$ cat src/rtl/vlsu_txn_tracker_pkg.sv
`default_nettype none
// ============================================================================
// Module      : vlsu_txn_tracker_pkg
// Description : Shared constants and types for the VLSU transaction tracker.
//               Channel indices double as the load/store port offsets.
// Revision    : 1.0 - initial release
// ============================================================================
package vlsu_txn_tracker_pkg;

    // Channel index assignment: load first, store second, extras follow.
    localparam int unsigned OffsetLoad  = 0;
    localparam int unsigned OffsetStore = 1;

    // Per-burst tag stored in the tracking FIFO. Kept as a struct so further
    // fields (e.g. an instruction ID) can be appended without touching users.
    typedef struct packed {
        logic last_insn;
    } txn_tag_t;

endpackage
`default_nettype wire

$ cat src/rtl/vlsu_txn_chan.sv
`default_nettype none
// ============================================================================
// Module      : vlsu_txn_chan
// Description : One tracker channel: Depth-entry FIFO of burst tags, an
//               occupancy counter and a per-instruction error accumulator.
// Ports       : clk_i/rst_ni            clock, async active-low reset
//               ax_valid_i/ax_ready_i   burst handshake inputs
//               ax_last_insn_i          tag of the pushed burst
//               ax_valid_o/ax_ready_o   handshake gated by the full flag
//               cpl_valid_i/cpl_err_i   qualified burst completion
//               insn_complete_o/err_o   registered per-instruction pulse
//               pending_o/full_o        occupancy status
//               proto_err_o             sticky completion-while-empty flag
// Revision    : 1.0 - initial release
// ============================================================================
module vlsu_txn_chan
    import vlsu_txn_tracker_pkg::*;
#(
    parameter int unsigned Depth    = 8,
    parameter int unsigned CntWidth = $clog2(Depth + 1)
) (
    input  logic clk_i,
    input  logic rst_ni,
    input  logic ax_valid_i,
    input  logic ax_last_insn_i,
    output logic ax_valid_o,
    input  logic ax_ready_i,
    output logic ax_ready_o,
    input  logic cpl_valid_i,
    input  logic cpl_err_i,
    output logic insn_complete_o,
    output logic insn_err_o,
    output logic pending_o,
    output logic full_o,
    output logic proto_err_o
);

    localparam int unsigned PtrWidth = $clog2(Depth);

    txn_tag_t              tag_mem [Depth];
    logic [PtrWidth-1:0]   wr_ptr;
    logic [PtrWidth-1:0]   rd_ptr;
    logic [CntWidth-1:0]   occ;
    logic [CntWidth-1:0]   occ_next;
    logic                  err_acc;
    logic                  full;
    logic                  empty;
    logic                  push;
    logic                  pop;
    txn_tag_t              head_tag;

    // Full is decoded from registered occupancy only, so a same-cycle
    // completion never opens the AX handshake combinationally.
    assign full     = (occ == CntWidth'(Depth));
    assign empty    = (occ == '0);
    assign push     = ax_valid_i & ax_ready_i & ~full;
    assign pop      = cpl_valid_i & ~empty;
    assign head_tag = tag_mem[rd_ptr];

    assign ax_valid_o = ax_valid_i & ~full;
    assign ax_ready_o = ax_ready_i & ~full;
    assign full_o     = full;

    always_comb begin
        occ_next = occ;
        if (push && !pop) begin
            occ_next = occ + CntWidth'(1);
        end else if (pop && !push) begin
            occ_next = occ - CntWidth'(1);
        end
    end

    // Tag storage needs no reset: entries are only read behind the pointers.
    always_ff @(posedge clk_i) begin
        if (push) begin
            tag_mem[wr_ptr] <= '{last_insn: ax_last_insn_i};
        end
    end

    always_ff @(posedge clk_i or negedge rst_ni) begin
        if (!rst_ni) begin
            wr_ptr          <= '0;
            rd_ptr          <= '0;
            occ             <= '0;
            err_acc         <= 1'b0;
            insn_complete_o <= 1'b0;
            insn_err_o      <= 1'b0;
            pending_o       <= 1'b0;
            proto_err_o     <= 1'b0;
        end else begin
            occ             <= occ_next;
            pending_o       <= (occ_next != '0);
            insn_complete_o <= 1'b0;
            insn_err_o      <= 1'b0;
            if (push) begin
                wr_ptr <= wr_ptr + PtrWidth'(1);
            end
            if (pop) begin
                rd_ptr <= rd_ptr + PtrWidth'(1);
                if (head_tag.last_insn) begin
                    insn_complete_o <= 1'b1;
                    insn_err_o      <= err_acc | cpl_err_i;
                    err_acc         <= 1'b0;
                end else begin
                    err_acc <= err_acc | cpl_err_i;
                end
            end
            if (cpl_valid_i && empty) begin
                proto_err_o <= 1'b1;
            end
        end
    end

endmodule
`default_nettype wire

$ cat src/rtl/vlsu_txn_tracker.sv
`default_nettype none
// ============================================================================
// Module      : vlsu_txn_tracker
// Description : Per-channel outstanding-burst tracker between the VLSU address
//               generator and the AXI cut. Caps in-flight bursts per channel
//               and turns burst completions into instruction completions.
// Ports       : all per-channel vectors are NrChannels wide; bit OffsetLoad is
//               the load channel and bit OffsetStore the store channel.
// Revision    : 1.0 - initial release
// ============================================================================
module vlsu_txn_tracker #(
    parameter int unsigned NrChannels    = 2,
    parameter int unsigned Depth         = 8,
    parameter int unsigned CntWidth      = $clog2(Depth + 1),
    parameter bit          CheckProtoErr = 1'b0
) (
    input  logic                  clk_i,
    input  logic                  rst_ni,
    input  logic [NrChannels-1:0] ax_valid_i,
    input  logic [NrChannels-1:0] ax_last_insn_i,
    output logic [NrChannels-1:0] ax_valid_o,
    input  logic [NrChannels-1:0] ax_ready_i,
    output logic [NrChannels-1:0] ax_ready_o,
    input  logic [NrChannels-1:0] cpl_valid_i,
    input  logic [NrChannels-1:0] cpl_err_i,
    output logic [NrChannels-1:0] insn_complete_o,
    output logic [NrChannels-1:0] insn_err_o,
    output logic [NrChannels-1:0] pending_o,
    output logic [NrChannels-1:0] full_o,
    output logic [NrChannels-1:0] proto_err_o
);

    for (genvar c = 0; c < NrChannels; c++) begin : g_chan
        vlsu_txn_chan #(
            .Depth    (Depth),
            .CntWidth (CntWidth)
        ) u_chan (
            .clk_i           (clk_i),
            .rst_ni          (rst_ni),
            .ax_valid_i      (ax_valid_i[c]),
            .ax_last_insn_i  (ax_last_insn_i[c]),
            .ax_valid_o      (ax_valid_o[c]),
            .ax_ready_i      (ax_ready_i[c]),
            .ax_ready_o      (ax_ready_o[c]),
            .cpl_valid_i     (cpl_valid_i[c]),
            .cpl_err_i       (cpl_err_i[c]),
            .insn_complete_o (insn_complete_o[c]),
            .insn_err_o      (insn_err_o[c]),
            .pending_o       (pending_o[c]),
            .full_o          (full_o[c]),
            .proto_err_o     (proto_err_o[c])
        );
    end

`ifndef SYNTHESIS
    a_depth_pow2 : assert property (@(posedge clk_i)
        (Depth >= 2) && ((Depth & (Depth - 1)) == 0));

    // Enabled only for nominal traffic where completions never outrun pushes.
    if (CheckProtoErr) begin : g_proto_chk
        a_no_proto_err : assert property (@(posedge clk_i) disable iff (!rst_ni)
            proto_err_o == '0);
    end
`endif

endmodule
`default_nettype wire

$ cat config.mk
export PLATFORM = asap7
export DESIGN_NAME = vlsu_txn_tracker
export DESIGN_NICKNAME = d
export VERILOG_FILES = /design/src/rtl/vlsu_txn_tracker_pkg.sv /design/src/rtl/vlsu_txn_chan.sv /design/src/rtl/vlsu_txn_tracker.sv
export SDC_FILE = /design/constraint.sdc
export NUM_CORES = 1
export LEC_CHECK = 0
export BUFFER_PORTS_ARGS = -buffer_cell BUFx2_ASAP7_75t_R
export CAP_MARGIN = 40
export CORE_MARGIN = 1
export CORE_UTILIZATION = 46
export CORNER = TC
export CTS_CLUSTER_SIZE = 30
export DETAILED_ROUTE_END_ITERATION = 8
export PLACE_DENSITY_LB_ADDON = 0.05
export SLEW_MARGIN = 20
export SYNTH_ARGS = -nofsm -noshare
export SYNTH_HDL_FRONTEND = slang
export SYNTH_SLANG_ARGS = --single-unit
export TNS_END_PERCENT = 50
$ cat constraint.sdc
# times in ps, capacitances in fF
create_clock -name clk_i -period 290 [get_ports clk_i]
set_input_delay 14.5 -clock clk_i [delete_from_list [all_inputs] [get_ports clk_i]]
set_output_delay 14.5 -clock clk_i [all_outputs]
set_load 1 [all_outputs]
==> flow_metrics.tcl, run 1 <==
set metrics [dict create \
    layout.nets 346 \
    post_placement_cell_count 385 \
    skew_ps 6.53 \
    detail-route-antenna-nets 0 \
    routed_wirelength_um 634 \
    initial_utilization 0.479 \
    detailroute.via_count 2604 \
    clock_tree.htree_level_count 2 \
    post_drt_wl_per_cell_um 1.58 \
    synth_seq_area_share 0.412 \
    synth_seq_cells 46 \
    crit_end "ax_valid_o[1]" \
    top_level_ports 26 \
    fin_tns_setup_ps 0 \
    timing_hold_violations_final 0 \
    synthDistinctLibCells 35 \
    worstSkewPairLatency_ps 56 \
    critical_path.cell_chain "NAND2x1 -> OR3x1 -> AND2x2 -> BUFx2" \
    floorplan.die_area_um2 125 \
    status "finished clean" \
    final.min_clock_period_ps 270 \
    gp_routability_congestion 0.525 \
    via_count_of_the_first_global_routing_pass 2321 \
    timing.critical_path.buf_inv 1 \
    crit_required_ps 276 \
    maxClockFrequency_ghz 3.70 \
    gr-total-overflow 0 \
    drc 0 \
    max-slew-margin-rel 0.574 \
    max_cap_viols 0 \
    yosysWarnings 1 \
    setup.reg_to_reg.worst_slack_ps 34 \
    place.port_buffers 25 \
    num_antenna_cells 0 \
    worst_slew_pin_slew_ps 136 \
    r2r_end "g_chan[1].u_chan.tag_mem[5]$_DFFE_PP_" \
    instances_no_fill 401 \
    ctsLongestPathBuffers 2 \
    kind_of_cell_adding_the_most_delay_to_the_critical_path "flip-flops" \
    multi_input_area_um2 18.4 \
    critical-path-max-stage-delay_ps 90 \
    die_height_um 11.2 \
    clock_sinks 46 \
    worstSetupPathDepth 4 \
    tritoncts "built" \
    synth.avg_cell_area_um2 0.136 \
    drt-initial-drc-count 78 \
    worst_setup_path_startpoint "g_chan[1].u_chan.occ[0]$_DFF_PN0_" \
    max_slew_violation_count 0 \
    drt-vias-per-instance 6.49 \
    globalRouteTotalUtil 0.0646 \
    power_leakage_uw 0.0284 \
    largest_voltage_drop_on_the_vdd_net_uv 4060 \
    final.hold.worst_slack_ps 2.88 \
    place_hpwl_um 458 \
    fillCellCount 458 \
    syn-instance-count 287 \
    drt_pass1_iterations 3 \
    grt_first_pass_wirelength_mm 1.05 \
    r2r_cells 4 \
    timing.critical_path.fanout_max 8 \
    p_r_area_growth_vs_syn_pct 11.2 \
    cellPowerDensity_nw_per_um2 22300 \
    cts-root-buf "BUFx2_ASAP7_75t_R" \
    setup.worst_path.start_class "flop" \
    core_um2 81.3 \
    row_count 33 \
    floorplan.die.width_um 11.2 \
    timing.critical_path.to_type "primary output" \
    final_layout_size_suffix_gt1_frac 0.307 \
    tritoncts.num_buffers 5 \
    worst_path_max_delay_cell "DFFASRHQNx1_ASAP7_75t_R" \
    post-route-period-util 0.932 \
    grt_setup_unrepaired "false" \
    reg2reg_from "g_chan[1].u_chan.occ[1]$_DFF_PN0_" \
    cts.clk_slew.worst_paths_ps 43 \
    cp_data_arrival_time_ps 256 \
    setup_viol 0 \
    p_total_uw 965 \
    postCtsSetupBuffers 0 \
    grt_start_max_net_pins 31 \
    worst_setup_path_category "reg2out" \
    synth_area_um2 38.9 \
    seqCellArea_um2 16.0 \
    worstHoldPathType "in2async" \
]
-- registers in the layout, indices dropped and copies added, names as in the netlist --
| register | count |
|---|---|
| g_chan.u_chan.err_acc | 2 |
| g_chan.u_chan.occ | 8 |
| g_chan.u_chan.insn_err_o | 2 |
| g_chan.u_chan.insn_complete_o | 2 |
| g_chan.u_chan.wr_ptr | 6 |
| g_chan.u_chan.rd_ptr | 6 |
| g_chan.u_chan.tag_mem | 16 |
| g_chan.u_chan.pending_o | 2 |
| g_chan.u_chan.proto_err_o | 2 |
-- timing repair --
| action | in CTS | in global routing |
|---|---|---|
| endpoints found under the hold margin | 41 | 0 |
| hold buffers | 8 | 0 |
| gates resized for setup | 0 | 0 |
-- routing by layer --
metal / GRT usage / routed length (um) / vias up
M3: 0.122 / 292 / 111
M2: 0.160 / 277 / 1446
M5: 0.0152 / 16 / 0
M1: - / - / 1028
M4: 0.0195 / 48 / 19
M6: 0 / 0 / 0
M7: 0 / 0 / -
-- cells in the final DEF, fill, tap and decap left out, types with 2 or more instances in the layout --
cell type                 n
INVx1_ASAP7_75t_R        43
BUFx2_ASAP7_75t_R        40
DFFASRHQNx1_ASAP7_75t_R  30
TIEHIx1_ASAP7_75t_R      30
NAND2x1_ASAP7_75t_R      18
AO21x1_ASAP7_75t_R       18
OR3x1_ASAP7_75t_R        16
OR4x1_ASAP7_75t_R        16
DFFHQNx1_ASAP7_75t_R     16
AND2x2_ASAP7_75t_R       12
AND4x1_ASAP7_75t_R       11
XNOR2x2_ASAP7_75t_R      11
OA211x2_ASAP7_75t_R       9
OA21x2_ASAP7_75t_R        8
AND5x1_ASAP7_75t_R        8
BUFx3_ASAP7_75t_R         8
OAI21x1_ASAP7_75t_R       7
OA31x2_ASAP7_75t_R        6
AND3x1_ASAP7_75t_R        6
NOR3x1_ASAP7_75t_R        4
XOR2x2_ASAP7_75t_R        3
NOR2x1_ASAP7_75t_R        2
INVx3_ASAP7_75t_R         2
AOI21x1_ASAP7_75t_R       2
-- worst min-delay path by stage --
stage | startpoint | to | slack, ps
after floorplan | rst_ni | g_chan[0].u_chan.err_acc$_DFFE_PN0P_ | -7
after global placement | rst_ni | g_chan[0].u_chan.wr_ptr[1]$_DFFE_PN0P_ | 43
after detailed placement | rst_ni | g_chan[0].u_chan.wr_ptr[2]$_DFFE_PN0P_ | 43
after CTS | ax_last_insn_i[1] | g_chan[1].u_chan.tag_mem[3]$_DFFE_PP_ | 2
after global routing | ax_last_insn_i[1] | g_chan[1].u_chan.tag_mem[4]$_DFFE_PP_ | 2
final | rst_ni | g_chan[0].u_chan.wr_ptr[2]$_DFFE_PN0P_ | 3
-- worst register-to-register path, stage delays in order, from the launching register on --
cell and delay, ps:
DFFASRHQNx1_ASAP7_75t_R 90, NAND2x1_ASAP7_75t_R 36, OA31x2_ASAP7_75t_R 53, AND5x1_ASAP7_75t_R 48, AO21x1_ASAP7_75t_R 18
-- stage by stage --
step	cell area [um2]	utilization	setup slack [ps]
2_1_floorplan	40.2	-	49.9
4_1_cts	43.3	0.533	19.8
5_1_grt	43.3	0.533	11.0
3_3_place_gp	42.2	0.518	43.1
6_report	43.3	0.533	19.6
3_5_place_dp	42.2	0.518	41.6
-- power by group --
group	internal, uW	leakage (uW)	switching [uW]
logic	237	0.0188	222
clock network	25.8	0.000554	59.0
registers	334	0.00901	87.3
total	597	0.0284	368
-- synthesized netlist by cell type (all sizes together) --
cell type / instances / area share
OR4: 16 / 0.042
BUF: 30 / 0.064
NAND3: 1 / 0.0041
AO31: 1 / 0.0060
AND2: 12 / 0.027
AO21: 19 / 0.043
NOR3: 4 / 0.016
XNOR2: 12 / 0.050
OR3: 16 / 0.036
AOI21: 2 / 0.0060
OR5: 1 / 0.0030
OAI21: 7 / 0.021
TIEHI: 1 / 0.0011
OR2: 1 / 0.0022
OAI22: 1 / 0.0037
DFFASRHQN: 30 / 0.29
OA211: 9 / 0.027
AND3: 7 / 0.016
INV: 44 / 0.050
XOR2: 3 / 0.012
OA21: 8 / 0.021
NAND2: 18 / 0.040
DFFHQN: 16 / 0.12
AND5: 8 / 0.024
AND4: 11 / 0.029
NOR2: 2 / 0.0045
OA31: 6 / 0.034
AOI211: 1 / 0.0045
-- cell type report --
cell class,count,share of cell area
multi-input combinational,166,0.425
clock inverter,1,0.00168
tie,30,0.0303
sequential,46,0.370
tap,66,0.0444
timing repair buffer,41,0.0717
clock buffer,7,0.0118
inverter,44,0.0451
-- logic make-up after synthesis --
kind of cell / after synthesis / synth area share
flip-flops: 46 / 0.412
buffers and inverters: 74 / 0.115
AND/OR/NAND/NOR: 97 / 0.244
AO/OA/AOI/OAI: 54 / 0.166
other: 1 / 0.00112
XOR/XNOR: 15 / 0.0621
Power figures use the tool's default switching activity.
==> run 2, diff against run 1 <==
--- a/config.mk
+++ b/config.mk
@@ -5,13 +5,13 @@
 export SDC_FILE = /design/constraint.sdc
 export NUM_CORES = 1
 export LEC_CHECK = 0
-export BUFFER_PORTS_ARGS = -buffer_cell BUFx2_ASAP7_75t_R
 export CAP_MARGIN = 40
 export CORE_MARGIN = 1
 export CORE_UTILIZATION = 46
 export CORNER = TC
 export CTS_CLUSTER_SIZE = 30
 export DETAILED_ROUTE_END_ITERATION = 8
+export DONT_BUFFER_PORTS = 1
 export PLACE_DENSITY_LB_ADDON = 0.05
 export SLEW_MARGIN = 20
 export SYNTH_ARGS = -nofsm -noshare
==> flow_metrics.tcl, run 2 (synthesized netlist as in run 1, its figures left out) <==
set metrics [dict create \
    status "finished clean" \
    worstHoldPathType "in2reg" \
    drt-initial-drc-count 64 \
    layout_commonest_cell "INVx1_ASAP7_75t_R" \
    regMostFlops "g_chan.u_chan.tag_mem" \
    cts.clk_slew.worst_paths_ps 44 \
    drt-vias-per-instance 6.29 \
    num_antenna_cells 0 \
    top_level_ports 26 \
    drc 0 \
    cp_data_arrival_time_ps 315 \
    p_r_area_growth_vs_syn_pct 9.59 \
    worst_path_max_delay_cell "DFFASRHQNx1_ASAP7_75t_R" \
    reg2reg_from "g_chan[1].u_chan.occ[0]$_DFF_PN0_" \
    fillCellCount 423 \
    setup_viol 0 \
    ctsLongestPathBuffers 2 \
    final.hold.worst_slack_ps 4.05 \
    cellPowerDensity_nw_per_um2 22600 \
    place.port_buffers 0 \
    detailroute.via_count 2452 \
    worst_setup_path_category "reg2reg" \
    grt_first_pass_wirelength_mm 1.02 \
    instances_no_fill 390 \
    timing_hold_violations_final 0 \
    final_cell_mix "INVx1_ASAP7_75t_R, DFFASRHQNx1_ASAP7_75t_R, TIEHIx1_ASAP7_75t_R" \
    via_count_of_the_first_global_routing_pass 2197 \
    floorplan.die.width_um 11.2 \
    timing.critical_path.fanout_max 12 \
    initial_utilization 0.479 \
    min_to "g_chan[0].u_chan.occ[3]$_DFF_PN0_" \
    worstSkewPairLatency_ps 57 \
    clock_tree.htree_level_count 2 \
    max_cap_viols 0 \
    maxClockFrequency_ghz 3.73 \
    fin_tns_setup_ps 0 \
    p_total_uw 964 \
    skew_ps 5.89 \
    tritoncts.num_buffers 5 \
    grt_setup_unrepaired "false" \
    layout.nets 335 \
    routed_wirelength_um 615 \
    post_drt_wl_per_cell_um 1.58 \
    final.min_clock_period_ps 268 \
    detail-route-antenna-nets 0 \
    clock_sinks 46 \
    max_slew_violation_count 0 \
    globalRouteTotalUtil 0.0625 \
    setup.worst_path.start_class "flop" \
    r2r_end "g_chan[1].u_chan.tag_mem[2]$_DFFE_PP_" \
    min_from "ax_ready_i[0]" \
    die_height_um 11.2 \
    grt_start_max_net_pins 31 \
    post_placement_cell_count 359 \
    gp_routability_congestion 0.532 \
    tritoncts "built" \
    cts-root-buf "BUFx2_ASAP7_75t_R" \
    postCtsSetupBuffers 0 \
    max-slew-margin-rel 0.584 \
    holdPathStages 3 \
    worst_slew_pin_slew_ps 133 \
    critical_path.cell_chain "NAND2x1 -> OA31x2 -> AND5x1 -> BUFx2 -> AO21x1" \
    crit_required_ps 337 \
    critical-path-max-stage-delay_ps 93 \
    gr-total-overflow 0 \
    largest_register_ff_count 16 \
    power_leakage_uw 0.0278 \
    place_hpwl_um 451 \
    biggestRegsByFlops "g_chan.u_chan.tag_mem: 16 flops, g_chan.u_chan.occ: 8 flops" \
    floorplan.die_area_um2 125 \
    final_layout_size_suffix_gt1_frac 0.284 \
    row_count 33 \
    r2r_cells 5 \
    drt_pass1_iterations 4 \
    post-route-period-util 0.925 \
    setup.reg_to_reg.worst_slack_ps 22 \
    core_um2 81.3 \
    largest_voltage_drop_on_the_vdd_net_uv 4680 \
    timing.critical_path.to_type "flop" \
]
==> run 2: cell count changes in the layout (fill, tap and decap cells not counted), sizes merged <==
cell | previous run | this run
INV | 45 | 46
BUF | 48 | 36
==> run 2: final cells by class <==
type	count	area, um2	share of cell area
multi-input cells	166	18.4	0.431
repair buffers	30	2.29	0.0536
well taps	66	1.92	0.0451
flip-flops and latches	46	16.0	0.376
inverters	44	1.95	0.0458
clock inverters	2	0.190	0.00444
clock buffers	6	0.569	0.0133
tie cells	30	1.31	0.0307
==> run 2: power by group <==
group	internal [uW]	leakage [uW]	switching [uW]
logic	226	0.0179	211
clock network	36.1	0.000878	64.1
registers	334	0.00901	92.7
==> run 2: timing repair <==
item | in CTS | in global routing
hold buffers | 23 | 0
resized for setup | 0 | 0
endpoints found under the hold margin | 67 | 0
==> run 2: how the worst max path moves through the flow <==
stage | startpoint | endpoint | depth (start not counted)
CTS | g_chan[1].u_chan.occ[0]$_DFF_PN0_ | g_chan[1].u_chan.tag_mem[2]$_DFFE_PP_ | 5
global placement | g_chan[0].u_chan.occ[2]$_DFF_PN0_ | g_chan[0].u_chan.occ[0]$_DFF_PN0_ | 4
finish | g_chan[1].u_chan.occ[0]$_DFF_PN0_ | g_chan[1].u_chan.tag_mem[2]$_DFFE_PP_ | 5
floorplan | g_chan[1].u_chan.occ[1]$_DFF_PN0_ | g_chan[1].u_chan.tag_mem[5]$_DFFE_PP_ | 5
detailed placement | g_chan[1].u_chan.occ[0]$_DFF_PN0_ | g_chan[1].u_chan.tag_mem[6]$_DFFE_PP_ | 4
global route | g_chan[1].u_chan.occ[0]$_DFF_PN0_ | g_chan[1].u_chan.tag_mem[2]$_DFFE_PP_ | 5
==> run 2: worst max-delay path, delay by kind of cell, from the launching register on <==
family	cells	cell delay, ps
AOI/OAI and AO/OA	2	65
buffers and inverters	1	19
DFF	1	93
and+or+nand+nor	2	78
==> run 2: per-stage QoR <==
stage / worst slack (ps) / cell area (um2) / utilization
6_report: 21.8 / 42.7 / 0.525
5_1_grt: 13.9 / 42.7 / 0.525
4_1_cts: 22.5 / 42.7 / 0.525
3_5_place_dp: 40.5 / 40.2 / 0.495
3_3_place_gp: 43.6 / 40.2 / 0.495
2_1_floorplan: 49.9 / 40.2 / -
==> run 2: layer usage <==
metal | GRT usage | routed length, um | up-vias | part of all wire
M1 | - | - | 1006 | -
M2 | 0.157 | 273 | 1358 | 0.44
M3 | 0.111 | 282 | 71 | 0.46
M4 | 0.0240 | 45 | 17 | 0.073
M5 | 0.0152 | 14 | 0 | 0.023
M6 | 0 | 0 | 0 | 0
M7 | 0 | 0 | - | 0
==> run 3, diff against run 2 <==
--- a/config.mk
+++ b/config.mk
@@ -12,7 +12,10 @@
 export CTS_CLUSTER_SIZE = 30
 export DETAILED_ROUTE_END_ITERATION = 8
 export DONT_BUFFER_PORTS = 1
+export GPL_TIMING_DRIVEN = 0
+export MAX_ROUTING_LAYER = M5
 export PLACE_DENSITY_LB_ADDON = 0.05
+export RECOVER_POWER = 100
 export SLEW_MARGIN = 20
 export SYNTH_ARGS = -nofsm -noshare
 export SYNTH_HDL_FRONTEND = slang
==> flow_metrics.tcl, run 3 (synthesized netlist as in run 1, its figures left out) <==
set metrics [dict create \
    num_antenna_cells 0 \
    post_drt_wl_per_cell_um 1.50 \
    die_height_um 11.2 \
    cp_data_arrival_time_ps 313 \
    floorplan.die_area_um2 125 \
    regMostFlops "g_chan.u_chan.tag_mem" \
    biggestRegsByFlops "g_chan.u_chan.tag_mem: 16 flops, g_chan.u_chan.occ: 8 flops" \
    kind_of_cell_adding_the_most_delay_to_the_critical_path "flip-flops" \
    tritoncts.num_buffers 5 \
    fin_tns_setup_ps 0 \
    gp_routability_congestion 0.541 \
    core_um2 81.3 \
    top_level_ports 26 \
    skew_ps 4.81 \
    maxClockFrequency_ghz 3.72 \
    initial_utilization 0.479 \
    max_cap_viols 0 \
    instances_no_fill 408 \
    via_count_of_the_first_global_routing_pass 2302 \
    ctsLongestPathBuffers 2 \
    post_placement_cell_count 382 \
    clock_sinks 46 \
    setup.reg_to_reg.worst_slack_ps 21 \
    r2r_end "g_chan[1].u_chan.tag_mem[5]$_DFFE_PP_" \
    worstHoldPathType "in2reg" \
    final.min_clock_period_ps 269 \
    grt_start_max_net_pins 31 \
    final_cell_mix "BUFx2_ASAP7_75t_R, INVx1_ASAP7_75t_R, DFFASRHQNx1_ASAP7_75t_R, TIEHIx1_ASAP7_75t_R" \
    drt_pass1_iterations 2 \
    crit_end "g_chan[1].u_chan.tag_mem[5]$_DFFE_PP_" \
    drt-vias-per-instance 6.27 \
    power_leakage_uw 0.0295 \
    floorplan.die.width_um 11.2 \
    worst_setup_path_startpoint "g_chan[1].u_chan.occ[1]$_DFF_PN0_" \
    row_count 33 \
    cts.clk_slew.worst_paths_ps 40 \
    worst_path_max_delay_cell "DFFASRHQNx1_ASAP7_75t_R" \
    seqCellArea_um2 16.0 \
    timing.critical_path.buf_inv 1 \
    multi_input_area_um2 18.4 \
    clock_tree.htree_level_count 2 \
    cellPowerDensity_nw_per_um2 22500 \
    grt_first_pass_wirelength_mm 1.03 \
    drt-initial-drc-count 58 \
    reg2reg_from "g_chan[1].u_chan.occ[1]$_DFF_PN0_" \
    max_slew_violation_count 0 \
    worstSkewPairLatency_ps 55 \
    post-route-period-util 0.927 \
    layout_commonest_cell "BUFx2_ASAP7_75t_R" \
    critical_path.cell_chain "NAND2x1 -> OA31x2 -> BUFx2 -> AND5x1 -> AO21x1" \
    max-slew-margin-rel 0.585 \
    critical-path-max-stage-delay_ps 90 \
    detail-route-antenna-nets 0 \
    status "finished clean" \
    worstSetupPathDepth 5 \
    final_layout_size_suffix_gt1_frac 0.319 \
    layout.nets 353 \
    fillCellCount 476 \
    place_hpwl_um 438 \
    p_r_area_growth_vs_syn_pct 13.1 \
    final.hold.worst_slack_ps 4.19 \
    setup.worst_path.start_class "flop" \
    timing.critical_path.to_type "flop" \
    detailroute.via_count 2557 \
    postCtsSetupBuffers 0 \
    drc 0 \
    setup_viol 0 \
    gr-total-overflow 0 \
    largest_voltage_drop_on_the_vdd_net_uv 5260 \
    grt_setup_unrepaired "false" \
    timing_hold_violations_final 0 \
    globalRouteTotalUtil 0.0808 \
    routed_wirelength_um 613 \
    worst_setup_path_category "reg2reg" \
    cts-root-buf "BUFx2_ASAP7_75t_R" \
    timing.critical_path.fanout_max 10 \
    largest_register_ff_count 16 \
    tritoncts "built" \
    place.port_buffers 0 \
    r2r_cells 5 \
    worst_slew_pin_slew_ps 133 \
    crit_required_ps 334 \
    p_total_uw 989 \
]
run 3: how the worst min path moves through the flow:
stage / start / end / slack [ps] / depth (start not counted)
6_report: ax_last_insn_i[1] / g_chan[1].u_chan.tag_mem[3]$_DFFE_PP_ / 4 / 3
5_1_grt: ax_last_insn_i[1] / g_chan[1].u_chan.tag_mem[3]$_DFFE_PP_ / 1 / 3
4_1_cts: ax_last_insn_i[1] / g_chan[1].u_chan.tag_mem[3]$_DFFE_PP_ / 0.7 / 3
3_5_place_dp: rst_ni / g_chan[0].u_chan.wr_ptr[2]$_DFFE_PN0P_ / -6 / 0
3_3_place_gp: rst_ni / g_chan[0].u_chan.wr_ptr[2]$_DFFE_PN0P_ / -6 / 0
2_1_floorplan: rst_ni / g_chan[0].u_chan.err_acc$_DFFE_PN0P_ / -7 / 0
run 3: area by class of cell:
| class | count | share of cell area |
|---|---|---|
| multi-input cells | 166 | 0.417 |
| repair buffers | 18 | 0.0298 |
| clock buffers | 8 | 0.0172 |
| well taps | 66 | 0.0437 |
| plain buffers | 30 | 0.0536 |
| flip-flops and latches | 46 | 0.364 |
| inverters | 44 | 0.0444 |
| tie cells | 30 | 0.0298 |
run 3: report_power, final:
group | switching (uW) | total [uW] | internal (uW)
Combinational | 251 | 498 | 247
Clock | 58.2 | 99.9 | 41.6
Sequential | 57.7 | 391 | 334
run 3: timing repair:
item                                   in CTS  in global routing
hold buffers                               18                  0
endpoints found under the hold margin      58                  0
resized for setup                           0                  0
run 3: metrics by stage:
step	instance area [um2]	setup WS (ps)	utilization
after global placement	42.1	38.3	0.518
final	44.0	21.1	0.542
after CTS	44.2	25.0	0.544
after floorplan	40.2	49.9	-
after global routing	44.0	11.4	0.542
after detailed placement	42.1	38.3	0.518
run 3: tightest hold or removal path, stage by stage:
cell,delay (ps)
BUFx2_ASAP7_75t_R,21
AND5x1_ASAP7_75t_R,26
AO21x1_ASAP7_75t_R,17
run 3: metal layers:
| metal | GRT usage | wire length, um | share of wire |
|---|---|---|---|
| M2 | 0.158 | 281 | 0.46 |
| M3 | 0.112 | 282 | 0.46 |
| M4 | 0.0198 | 37 | 0.060 |
| M5 | 0.0148 | 12 | 0.020 |
| M6 | - | 0 | 0 |
| M7 | - | 0 | 0 |
